<file path="config.mk">
export PLATFORM = ihp-sg13g2
export DESIGN_NAME = warbler_bit_packer
export DESIGN_NICKNAME = d
export VERILOG_FILES = /design/src/rtl/warbler_bit_packer.sv
export SDC_FILE = /design/constraint.sdc
export NUM_CORES = 1
export LEC_CHECK = 0
export ABC_AREA = 1
export BUFFER_PORTS_ARGS = -buffer_cell sg13g2_buf_1
export CORE_ASPECT_RATIO = 1.2
export CORE_MARGIN = 20
export CORE_UTILIZATION = 63
export DETAILED_ROUTE_END_ITERATION = 16
export GPL_TIMING_DRIVEN = 0
export PLACE_DENSITY = 0.87
export SYNTH_ARGS = -nofsm -noshare
export SYNTH_HDL_FRONTEND = slang
export SYNTH_SLANG_ARGS = --single-unit
</file>
<file path="constraint.sdc">
create_clock -name clk -period 7.5 [get_ports clk]
set_input_delay 1.5 -clock clk [delete_from_list [all_inputs] [get_ports clk]]
set_output_delay 1.5 -clock clk [all_outputs]
set_load 0.01 [all_outputs]
</file>
<file path="src/rtl/warbler_bit_packer.sv">
// warbler_bit_packer: drops a warm-up prefix of the NLFSR3 keystream, packs the
// remaining bits MSB-first into WORD_W-bit words and buffers them in a 2-entry FIFO.
module warbler_bit_packer #(
    parameter int WORD_W  = 32,
    parameter int DISCARD = 64
) (
    input  logic              clk,
    input  logic              rst,
    input  logic              start,
    input  logic              stop,
    input  logic              bit_in,
    input  logic              bit_vld,
    output logic              bit_rdy,
    output logic [WORD_W-1:0] out_data,
    output logic              out_valid,
    input  logic              out_ready,
    output logic              ovf,
    output logic              busy
);

    localparam int BCW = $clog2(WORD_W);
    localparam int DCW = (DISCARD > 0) ? $clog2(DISCARD + 1) : 1;
    localparam logic [BCW-1:0] BIT_LAST  = BCW'(WORD_W - 1);
    localparam logic [DCW-1:0] DISC_LAST = DCW'((DISCARD > 0) ? DISCARD - 1 : 0);

    typedef enum logic [1:0] {
        ST_IDLE,
        ST_DISCARD,
        ST_COLLECT
    } state_e;

    state_e            state_q, state_d;
    logic [DCW-1:0]    disc_cnt_q, disc_cnt_d;
    logic [BCW-1:0]    bit_cnt_q, bit_cnt_d;
    logic [WORD_W-2:0] sreg_q, sreg_d;
    logic              ovf_q, ovf_d;
    logic              busy_q;
    logic [WORD_W-1:0] fifo_mem_q [2];
    logic              wr_ptr_q, wr_ptr_d;
    logic              rd_ptr_q, rd_ptr_d;
    logic [1:0]        fifo_cnt_q, fifo_cnt_d;

    logic [WORD_W-1:0] shifted;
    logic              word_done;
    logic              accept;
    logic              push;
    logic              pop;

    // The word's MSB only ever lives in the pushed value, so sreg holds WORD_W-1 bits.
    assign shifted   = {sreg_q, bit_in};
    assign word_done = (state_q == ST_COLLECT) && (bit_cnt_q == BIT_LAST);
    assign bit_rdy   = !(word_done && (fifo_cnt_q == 2'd2));
    assign accept    = bit_vld && bit_rdy && !start && !stop && (state_q != ST_IDLE);
    assign push      = accept && word_done;
    assign pop       = out_valid && out_ready && !start;

    assign out_valid = (fifo_cnt_q != 2'd0);
    assign out_data  = fifo_mem_q[rd_ptr_q];
    assign ovf       = ovf_q;
    assign busy      = busy_q;

    // NOTE: every _d gets its hold value first so no path through the branches infers a latch.
    always_comb begin
        state_d    = state_q;
        disc_cnt_d = disc_cnt_q;
        bit_cnt_d  = bit_cnt_q;
        sreg_d     = sreg_q;
        ovf_d      = ovf_q;
        wr_ptr_d   = wr_ptr_q;
        rd_ptr_d   = rd_ptr_q;
        fifo_cnt_d = fifo_cnt_q;

        if (start) begin
            state_d    = (DISCARD == 0) ? ST_COLLECT : ST_DISCARD;
            disc_cnt_d = '0;
            bit_cnt_d  = '0;
            sreg_d     = '0;
            ovf_d      = 1'b0;
            wr_ptr_d   = 1'b0;
            rd_ptr_d   = 1'b0;
            fifo_cnt_d = 2'd0;
        end else begin
            if (bit_vld && !bit_rdy) begin
                ovf_d = 1'b1;
            end
            if (push) begin
                wr_ptr_d = !wr_ptr_q;
            end
            if (pop) begin
                rd_ptr_d = !rd_ptr_q;
            end
            case ({push, pop})
                2'b10:   fifo_cnt_d = fifo_cnt_q + 2'd1;
                2'b01:   fifo_cnt_d = fifo_cnt_q - 2'd1;
                default: fifo_cnt_d = fifo_cnt_q;
            endcase

            // A stop abandons the partial word but leaves finished words to drain.
            if (stop) begin
                state_d   = ST_IDLE;
                bit_cnt_d = '0;
                sreg_d    = '0;
            end else if (accept) begin
                if (state_q == ST_DISCARD) begin
                    disc_cnt_d = disc_cnt_q + DCW'(1);
                    if (disc_cnt_q == DISC_LAST) begin
                        state_d = ST_COLLECT;
                    end
                end else begin
                    sreg_d    = shifted[WORD_W-2:0];
                    bit_cnt_d = word_done ? '0 : bit_cnt_q + BCW'(1);
                end
            end
        end
    end

    // NOTE: state is updated with non-blocking assignments so every register samples pre-edge values.
    always_ff @(posedge clk or posedge rst) begin
        if (rst) begin
            state_q       <= ST_IDLE;
            disc_cnt_q    <= '0;
            bit_cnt_q     <= '0;
            sreg_q        <= '0;
            ovf_q         <= 1'b0;
            busy_q        <= 1'b0;
            wr_ptr_q      <= 1'b0;
            rd_ptr_q      <= 1'b0;
            fifo_cnt_q    <= 2'd0;
            // NOTE: the two FIFO slots are reset because out_data must read zero straight out of reset.
            fifo_mem_q[0] <= '0;
            fifo_mem_q[1] <= '0;
        end else begin
            state_q    <= state_d;
            disc_cnt_q <= disc_cnt_d;
            bit_cnt_q  <= bit_cnt_d;
            sreg_q     <= sreg_d;
            ovf_q      <= ovf_d;
            busy_q     <= (state_d != ST_IDLE);
            wr_ptr_q   <= wr_ptr_d;
            rd_ptr_q   <= rd_ptr_d;
            fifo_cnt_q <= fifo_cnt_d;
            if (push) begin
                fifo_mem_q[wr_ptr_q] <= shifted;
            end
        end
    end

endmodule

</file>
==> results.py, run 1 <==
metrics = {
    "outcome": {
        "status": "complete, but fails checks",
        "violations": "max-fanout violations",
    },
    "placement": {
        "io_buffers": 42,
        "gp_congestion": 0.491,
        "place_inst": 599,
        "post-dp-hpwl_microns": 12600,
        "dp_slack_ps": 4230,
    },
    "sta": {
        "drv_fanout": 1,
        "slew_violations": 0,
        "setup_tns_ps": 0,
        "setup_viol": 0,
        "maxSlewHeadroom": 0.883,
        "finalHoldViolations": 0,
        "timing.final.ws_setup_ps": 4520,
        "min_period_ps": 2980,
        "grt_setup_unrepaired": "no",
        "period_share": 0.398,
        "clock_skew_ps": 7.47,
        "fmaxAchievable_mhz": 335,
        "worstMarginPinSlew_ps": 293,
    },
    "die": {
        "rows": 34,
        "start_util": 0.659,
        "pin_count": 43,
        "core_area_sq_um": 14300,
        "die_area_sq_um": 26400,
        "fp.dieH_microns": 174,
        "die_w_microns": 152,
        "tap_cells": 0,
    },
    "power": {
        "cellPowerDensity_nw_per_um2": 128,
        "p_total_mw": 1.41,
        "peakVddDrop_mv": 0.928,
        "leakage_nw": 289,
    },
    "synthesis": {
        "netlist-cell-type-count": 27,
        "synth_nets": 516,
        "synth_area_sq_um": 9440,
        "synth_comb_area_leader": "simple AND/OR/NAND/NOR gates",
        "synth-simple-area-share": 0.139,
        "ys_seq_area_frac": 0.597,
        "synth_mux_area_frac": 0.0615,
        "synth_compound_area_frac": 0.120,
        "ys_ff_latch": 115,
        "ys_warn_count": 1,
        "synth-xor-area-share": 0.00461,
        "syn_area_per_cell_sq_um": 18.5,
        "synth_cells": 509,
    },
    "setup_path": {
        "crit_chain": "buf_1, buf_1, buf_1, mux2_1, buf_1",
        "crit_family": "buffers and inverters",
        "cp_max_fo": 8,
        "critPathKind": "flop to output pin",
        "crit_path_start_kind": "flop",
        "path_buf_inv": 4,
        "crit_path_max_incr_delay_ps": 240,
        "startpoint": "rd_ptr_q$_DFFE_PP0P_",
        "crit_top_cell": "buf_1",
        "end_kind": "output pin",
        "r2r-start": "bit_cnt_q[1]$_DFFE_PP0P_",
        "critPathRequiredTime_ps": 6000,
        "arrival_ps": 1480,
        "cpMaxStageDelayCell": "buf_1",
    },
    "clocking": {
        "post_cts.repair.setup_buffers": 0,
        "cts_root_buffer": "buf_4",
        "clk_latency_ps": 430,
        "clkTransAtPathRegs_ps": 30,
        "htree_num_levels": 5,
        "ctsLongestPathBuffers": 3,
        "cts.repair.resized": 0,
        "cts_buffers": 49,
        "cts_tree": "built",
        "postCtsHoldBufs": 0,
        "clkSinkCount": 115,
    },
    "detailed_routing": {
        "vias": 4232,
        "drt_pass1_iterations": 4,
        "viasPerCell": 6.40,
        "drt-total-wl_microns": 18200,
        "route.detailed.drc": 0,
        "ant_nets": 0,
        "drtIter0Drc": 221,
        "routedWlPerCell_microns": 27.5,
    },
    "global_route": {
        "grt_pass1_wl_microns": 29000,
        "overflow": 0,
        "grt_pass1_vias": 4226,
        "grtUsageTotal": 0.0957,
        "grt_max_degree": 17,
        "antenna_found_initial": 0,
    },
    "cells_and_area": {
        "area_growth_pct": 16.7,
        "drive_above_1_share": 0.150,
        "fin_util": 0.770,
        "fin_cells": 661,
        "fill_cells": 553,
        "diodes": 0,
        "multiInputGateArea_sq_um": 3070,
        "regArea_sq_um": 5630,
        "finalNetCount": 657,
    },
    "flow_run": {
        "cap_viol_max_count": 0,
    },
    "min_path": {
        "min-delay-start": "fifo_mem_q[41]$_DFFE_PP0P_",
        "hold_path_class": "flop to flop",
    },
}
-- kinds of logic (layout without fill, tap and decap cells) --
logic type	count (synthesis)	in the layout
compound gates	113	113
mux	32	32
flops	115	115
buf+inv	84	236
simple gates	162	162
xor+xnor	3	3
-- through the flow --
stage | hold slack, ps | cell area (sq um)
finish | 291 | 11000
global route | 302 | 11000
CTS | 291 | 11000
detailed placement | 281 | 10100
global placement | 272 | 9740
floorplan | 261 | 9440
-- final timing paths --
check / to / slack (ps) / cells past startpoint
setup / recovery: out_data[18] / 4520 / 5
min in group asynchronous: sreg_q[6]$_DFFE_PP0P_ / 1540 / 4
setup reg to reg: fifo_mem_q[10]$_DFFE_PP0P_ / 5570 / 12
max in group asynchronous: fifo_mem_q[17]$_DFFE_PP0P_ / 5360 / 6
hold / removal: fifo_mem_q[41]$_DFFE_PP0P_ / 290 / 2
hold reg to reg: fifo_mem_q[41]$_DFFE_PP0P_ / 290 / 2
-- tightest hold or removal path: stages (launching register included) --
cell and delay (ps):
dfrbpq_1 180, nand2_1 40, o21ai_1 40
-- cell usage after synthesis --
cell type,n,area (sq um)
and2_1,1,9.07
xnor2_1,2,29.0
nand4_1,3,32.7
buf_8,11,259
buf_4,3,43.5
a21oi_2,20,290
inv_1,52,283
inv_2,1,7.26
a22oi_1,1,10.8
nor2b_1,3,27.2
a21oi_1,25,227
nand2_1,53,385
nor3_2,1,16.3
o21ai_1,67,608
nand3_1,33,299
xor2_1,1,14.5
buf_2,7,63.5
mux2_1,32,581
dfrbpq_1,115,5630
nor3_1,6,54.4
nand2b_1,3,27.2
nor2_1,51,370
nand3b_1,1,12.7
nor2_2,1,10.9
nor2b_2,2,25.4
buf_1,10,72.6
nand2_2,4,43.5
-- state kept, by name, summed over array words and instances, names as in the netlist, 2 cells and up --
name / flops
bit_cnt_q: 5
disc_cnt_q: 7
fifo_mem_q: 64
state_q: 2
sreg_q: 31
fifo_cnt_q: 2
-- power breakdown --
| group | switching, mW | internal, mW |
|---|---|---|
| logic | 0.0342 | 0.0240 |
| registers | 0.00236 | 0.834 |
| clock network | 0.194 | 0.321 |
| total | 0.231 | 1.18 |
-- layout make-up --
type | instances | area share
inverters | 53 | 0.0264
clock inverters | 13 | 0.00642
plain buffers | 31 | 0.0399
flip-flops and latches | 115 | 0.511
clock buffers | 49 | 0.0777
repair buffers | 90 | 0.0593
multi-input cells | 310 | 0.279
-- layout by cell type, fill, tap and decap left out --
cell / count
dfrbpq_1: 115
buf_1: 100
o21ai_1: 67
inv_1: 65
nand2_1: 53
nor2_1: 51
buf_4: 36
nand3_1: 33
mux2_1: 32
buf_8: 27
a21oi_1: 25
a21oi_2: 20
buf_2: 7
nor3_1: 6
nand2_2: 4
nor2b_1: 3
nand4_1: 3
nand2b_1: 3
nor2b_2: 2
xnor2_1: 2
nor3_2: 1
nor2_2: 1
nand3b_1: 1
inv_2: 1
and2_1: 1
xor2_1: 1
a22oi_1: 1
-- per-layer routing --
layer,vias up,global-route usage,routed length [microns],part of all wire
Metal5,-,0,3,0.00016
Metal4,2,0.000346,936,0.051
Metal3,168,0.129,7030,0.39
Metal2,1995,0.272,10200,0.56
Metal1,2067,-,-,-
Power figures use the tool's default switching activity.
==> run 2: changes to the inputs <==
--- a/config.mk
+++ b/config.mk
@@ -9,10 +9,10 @@
 export BUFFER_PORTS_ARGS = -buffer_cell sg13g2_buf_1
 export CORE_ASPECT_RATIO = 1.2
 export CORE_MARGIN = 20
-export CORE_UTILIZATION = 63
+export CORE_UTILIZATION = 53
 export DETAILED_ROUTE_END_ITERATION = 16
 export GPL_TIMING_DRIVEN = 0
-export PLACE_DENSITY = 0.87
+export PLACE_DENSITY = 0.78
 export SYNTH_ARGS = -nofsm -noshare
 export SYNTH_HDL_FRONTEND = slang
 export SYNTH_SLANG_ARGS = --single-unit
==> constraint.sdc (replaced) <==
create_clock -name clk -period 2.5 [get_ports clk]
set_input_delay 0.5 -clock clk [delete_from_list [all_inputs] [get_ports clk]]
set_output_delay 0.5 -clock clk [all_outputs]
set_load 0.01 [all_outputs]
==> run 2 against run 1 <==
  * The run still ends with max-fanout violations unresolved
  * Utilization decreased by 8.2 points
  * Non-clock buffer count up 1
  * Sequential cell count did not move
==> results.py, run 2 (synthesis results as in run 1) <==
metrics = {
    "sta": {
        "clock_skew_ps": 5.89,
        "min_period_ps": 2040,
        "grt_setup_unrepaired": "no",
        "finalHoldViolations": 0,
        "slew_violations": 0,
        "setup_viol": 0,
        "period_share": 0.817,
        "setup_tns_ps": 0,
        "maxSlewHeadroom": 0.878,
        "drv_fanout": 1,
        "fmaxAchievable_mhz": 490,
        "fin_hold_ws_ps": 285,
        "worstMarginPinSlew_ps": 307,
    },
    "power": {
        "p_seq_frac": 0.472,
        "p_switching_mw": 0.848,
        "comb_power_share": 0.033,
        "p_int_mw": 4.49,
        "cellPowerDensity_nw_per_um2": 457,
        "power_frac_clock": 0.495,
        "leakage_nw": 428,
        "sw_frac_of_total": 0.159,
        "p_total_mw": 5.34,
        "peakVddDrop_mv": 5.08,
    },
    "die": {
        "tap_cells": 0,
        "start_util": 0.556,
        "die_w_microns": 162,
        "rows": 37,
        "core_area_sq_um": 17000,
        "pin_count": 43,
        "die_area_sq_um": 30100,
        "fp.dieH_microns": 186,
    },
    "setup_path": {
        "rrSetupSlack_ps": 460,
        "crit_path_max_incr_delay_ps": 260,
        "path_buf_inv": 5,
        "arrival_ps": 2270,
        "crit_family": "buffers and inverters",
        "crit_chain": "nand2_2, nor2b_2, nand3_1, nor2b_2, nand4_1, buf_2, nor2_2, buf_8, buf_1, buf_8, buf_1, a21oi_2",
        "critPathRequiredTime_ps": 2730,
        "cp_max_fo": 8,
        "cpMaxStageDelayCell": "buf_1",
        "crit_path_start_kind": "flop",
        "critPathKind": "flop to flop",
        "end_kind": "flop",
    },
    "cells_and_area": {
        "drive_above_1_share": 0.151,
        "largest_reg_flops": 64,
        "top_register": "fifo_mem_q",
        "final_common_cell": "dfrbpq_1",
        "finalNetCount": 658,
        "diodes": 0,
        "fill_cells": 756,
        "largestRegisters": "fifo_mem_q (64), sreg_q (31), disc_cnt_q (7)",
        "final_cell_mix": "115 x dfrbpq_1, 101 x buf_1, 67 x o21ai_1, 64 x inv_1, 53 x nand2_1",
        "fin_util": 0.687,
        "final_area_sq_um": 11700,
        "area_growth_pct": 23.7,
    },
    "global_route": {
        "grtUsageTotal": 0.0848,
        "antenna_found_initial": 0,
        "grt_max_degree": 17,
        "overflow": 0,
        "metal4_usage": 0.00277,
        "gr-usage-metal3": 0.120,
        "grt.busiest_layer": "Metal2",
        "grt_pass1_wl_microns": 28900,
        "grt_pass1_vias": 4354,
        "use_metal2": 0.231,
    },
    "detailed_routing": {
        "route.detailed.drc": 0,
        "viasPerCell": 6.19,
        "vias": 4096,
        "ant_nets": 0,
        "drtIter0Drc": 211,
        "drt-total-wl_microns": 17800,
        "routedWlPerCell_microns": 26.9,
        "drt_pass1_iterations": 4,
    },
    "outcome": {
        "violations": "max-fanout violations",
        "status": "complete, but fails checks",
    },
    "placement": {
        "post_dp_cell_area_sq_um": 10100,
        "gp_congestion": 0.494,
        "io_buffers": 42,
        "post-dp-hpwl_microns": 12800,
    },
    "clocking": {
        "cts_tree": "built",
        "cts_root_buffer": "buf_8",
        "post_cts.repair.setup_buffers": 0,
        "ctsLongestPathBuffers": 3,
        "postCtsHoldBufs": 0,
        "htree_num_levels": 5,
        "clkTransAtPathRegs_ps": 20,
        "cts_buffers": 49,
        "cts.repair.resized": 0,
        "clkSinkCount": 115,
        "clk_latency_ps": 360,
    },
    "min_path": {
        "hold_path_class": "flop to flop",
    },
    "flow_run": {
        "cap_viol_max_count": 0,
    },
}
==> run 2: worst register-to-register path: cells and delay by family, from the launching register on <==
kind            cells  stage delay, ps
compound gates      1             110
simple gates        6             680
buf+inv             5             890
flops               1             220
==> run 2: layout make-up <==
cell class | count | area, sq um | area share
sequential | 115 | 5630 | 0.483
multi-input combinational | 310 | 3070 | 0.263
clock buffer | 49 | 1500 | 0.129
timing repair buffer | 91 | 660 | 0.0566
buffer | 31 | 439 | 0.0376
inverter | 53 | 292 | 0.0250
clock inverter | 13 | 70.8 | 0.00606
==> run 2: worst paths after layout <==
| path | from | to | cells past startpoint |
|---|---|---|---|
| setup reg to reg | bit_cnt_q[1]$_DFFE_PP0P_ | fifo_mem_q[12]$_DFFE_PP0P_ | 12 |
| setup / recovery | bit_cnt_q[1]$_DFFE_PP0P_ | fifo_mem_q[12]$_DFFE_PP0P_ | 12 |
| max in group asynchronous | rst | fifo_mem_q[38]$_DFFE_PP0P_ | 5 |
| hold reg to reg | fifo_mem_q[53]$_DFFE_PP0P_ | fifo_mem_q[53]$_DFFE_PP0P_ | 2 |
| hold / removal | fifo_mem_q[53]$_DFFE_PP0P_ | fifo_mem_q[53]$_DFFE_PP0P_ | 2 |
| min in group asynchronous | rst | sreg_q[22]$_DFFE_PP0P_ | 3 |
==> run 2: power groups by stage <==
stage / Combinational (mW) / Sequential, mW / Clock, mW
after global routing: 0.194 / 2.52 / 2.76
final: 0.178 / 2.52 / 2.64
after global placement: 0.156 / 2.54 / 0
after detailed placement: 0.178 / 2.54 / 0
after floorplan: 0.121 / 2.54 / 0
after CTS: 0.179 / 2.52 / 2.66
==> run 2: routing by layer <==
layer,share of wire,vias to the layer above,wire [microns]
Metal2,0.55,1912,9740
Metal1,-,2078,-
Metal3,0.40,106,7200
Metal4,0.048,0,861
Metal5,0,-,0
==> run 2: metrics by stage <==
stage	setup slack, ps	std cells
2_1_floorplan	784	509
3_3_place_gp	381	551
3_5_place_dp	129	600
4_1_cts	459	662
5_1_grt	340	662
6_report	458	662
==> run 3: changes to the inputs <==
==> constraint.sdc (replaced) <==
create_clock -name clk -period 1.65 [get_ports clk]
set_input_delay 0.33 -clock clk [delete_from_list [all_inputs] [get_ports clk]]
set_output_delay 0.33 -clock clk [all_outputs]
set_load 0.01 [all_outputs]
==> run 3 against run 2 <==
  * The flow still finishes with violations (max-fanout violations)
  * Utilization rose by 2.2 points
  * Clock skew rose by 2.1 ps
  * Largest cell class unchanged
  * Via count rose by 7.3%
  * Sequential share of layout area fell by 1.4 points
==> results.py, run 3 (synthesis results as in run 1) <==
metrics = {
    "setup_path": {
        "r2r_end": "fifo_mem_q[41]$_DFFE_PP0P_",
        "arrival_ps": 1820,
        "rrSetupSlack_ps": 60,
        "critPathKind": "flop to flop",
        "critPathRequiredTime_ps": 1890,
        "crit_path_start_kind": "flop",
        "end_kind": "flop",
        "cp_max_fo": 8,
        "r2r_cells": 15,
        "crit_path_end": "fifo_mem_q[41]$_DFFE_PP0P_",
        "startpoint": "bit_cnt_q[1]$_DFFE_PP0P_",
        "r2r-start": "bit_cnt_q[1]$_DFFE_PP0P_",
    },
    "cells_and_area": {
        "diodes": 0,
        "largestRegisters": "fifo_mem_q (64), sreg_q (31), disc_cnt_q (7)",
        "finalNetCount": 685,
        "largest_reg_flops": 64,
        "top_register": "fifo_mem_q",
        "fin_cells": 689,
        "final_common_cell": "dfrbpq_1",
        "area_growth_pct": 27.6,
        "final_cell_mix": "111 x dfrbpq_1, 104 x buf_1, 67 x o21ai_1, 64 x inv_1",
        "final_area_sq_um": 12000,
        "drive_above_1_share": 0.189,
    },
    "placement": {
        "post-dp-hpwl_microns": 12800,
        "place_inst": 600,
        "post_dp_cell_area_sq_um": 10100,
        "gp_congestion": 0.494,
        "io_buffers": 42,
    },
    "sta": {
        "slew_violations": 0,
        "worstMarginPinSlew_ps": 253,
        "period_share": 0.962,
        "min_period_ps": 1590,
        "drv_fanout": 1,
        "maxSlewHeadroom": 0.899,
        "grt_setup_unrepaired": "yes",
        "setup_viol": 0,
        "clock_skew_ps": 7.95,
        "finalHoldViolations": 0,
        "fin_hold_ws_ps": 174,
        "fmaxAchievable_mhz": 630,
    },
    "power": {
        "peakVddDrop_mv": 22.0,
        "leakage_nw": 418,
        "p_switching_mw": 1.30,
        "power_frac_clock": 0.495,
        "p_total_mw": 8.12,
        "p_seq_frac": 0.471,
        "p_int_mw": 6.81,
        "comb_power_share": 0.034,
        "sw_frac_of_total": 0.161,
        "cellPowerDensity_nw_per_um2": 674,
    },
    "detailed_routing": {
        "drt_pass1_iterations": 4,
        "wl_metal4_microns": 1250,
        "route.detailed.drc": 0,
        "dr_wl_metal3_microns": 7640,
        "drtIter0Drc": 247,
        "ant_nets": 0,
        "drt-total-wl_microns": 19500,
        "vias": 4396,
        "top_layer": "Metal4",
        "routedWlPerCell_microns": 28.3,
        "viasPerCell": 6.38,
        "wl_metal2_microns": 10600,
    },
    "global_route": {
        "antenna_found_initial": 0,
        "overflow": 0,
        "grtUsageTotal": 0.0917,
        "grt_pass1_wl_microns": 31000,
        "grt_max_degree": 17,
        "grt_pass1_vias": 4547,
    },
    "min_path": {
        "hold_path_class": "input pin to flop",
    },
    "clocking": {
        "cts_buffers": 49,
        "clkTransAtPathRegs_ps": 30,
        "clk_latency_ps": 370,
        "htree_num_levels": 5,
        "cts_tree": "built",
        "postCtsHoldBufs": 0,
        "cts_root_buffer": "buf_8",
        "clkSinkCount": 115,
        "ctsLongestPathBuffers": 3,
    },
    "die": {
        "die_w_microns": 162,
        "rows": 37,
        "die_area_sq_um": 30100,
        "start_util": 0.556,
        "tap_cells": 0,
        "fp.dieH_microns": 186,
        "pin_count": 43,
        "core_area_sq_um": 17000,
    },
    "outcome": {
        "status": "complete, but fails checks",
        "violations": "max-fanout violations",
    },
    "flow_run": {
        "cap_viol_max_count": 0,
    },
}
run 3: cell types whose count changed in the layout (fill, tap and decap cells not counted):
cell,before,now
buf_1,101,104
buf_2,7,16
buf_4,3,14
buf_8,44,48
dfrbpq_1,115,111
dfrbpq_2,0,4
nand2_1,53,51
nand2_2,4,6
run 3: how the worst min path moves through the flow:
stage,from,to,cells after the start
finish,bit_in,fifo_mem_q[0]$_DFFE_PP0P_,3
floorplan,bit_cnt_q[2]$_DFFE_PP0P_,bit_cnt_q[2]$_DFFE_PP0P_,2
CTS,bit_in,sreg_q[0]$_DFFE_PP0P_,3
global placement,bit_cnt_q[2]$_DFFE_PP0P_,bit_cnt_q[2]$_DFFE_PP0P_,2
global route,bit_in,fifo_mem_q[0]$_DFFE_PP0P_,3
detailed placement,fifo_mem_q[53]$_DFFE_PP0P_,fifo_mem_q[53]$_DFFE_PP0P_,2
run 3: final cells by class:
cell class                 count  area (sq um)
inverter                      53           292
clock buffer                  49          1500
multi-input combinational    310          3080
clock inverter                13          70.8
buffer                        30           435
sequential                   115          5640
fill                         704          4940
timing repair buffer         119          1020
run 3: through the flow:
stage               utilization  worst slack (ps)  setup TNS [ps]
floorplan                     -               104               0
global placement          0.574              -299          -31940
detailed placement        0.595              -551          -26330
CTS                       0.705              5.58               0
global route              0.709             -23.2           -65.1
finish                    0.709              63.2               0
run 3: power by group through the flow:
| stage | combinational (mW) | clock (mW) | sequential [mW] |
|---|---|---|---|
| floorplan | 0.184 | 0 | 3.85 |
| global placement | 0.236 | 0 | 3.85 |
| detailed placement | 0.269 | 0 | 3.84 |
| CTS | 0.274 | 4.03 | 3.82 |
| global route | 0.298 | 4.18 | 3.82 |
| finish | 0.277 | 4.02 | 3.82 |
run 3: per-layer routing:
metal,track usage,up-vias
Metal1,-,2137
Metal2,0.252,2099
Metal3,0.124,160
Metal4,0.00892,0
Metal5,0,-
run 3: repair_timing:
action,CTS,global route
cloned,0,0
endpoints found under the setup margin,94,80
resized for setup,24,25
setup buffers,35,3
pin swaps,3,4
run 3: worst max-delay path, cell delays in order, from the launching register on:
cell and delay [ps]:
dfrbpq_2 200, nand2_2 60, nor2b_2 70, nand3_1 110, buf_2 110, nor2b_2 80, nand4_1 120, buf_2 130
inv_2 40, nand2_2 50, buf_8 90, buf_8 90, buf_4 80, buf_4 100, nand2_1 70, o21ai_1 60
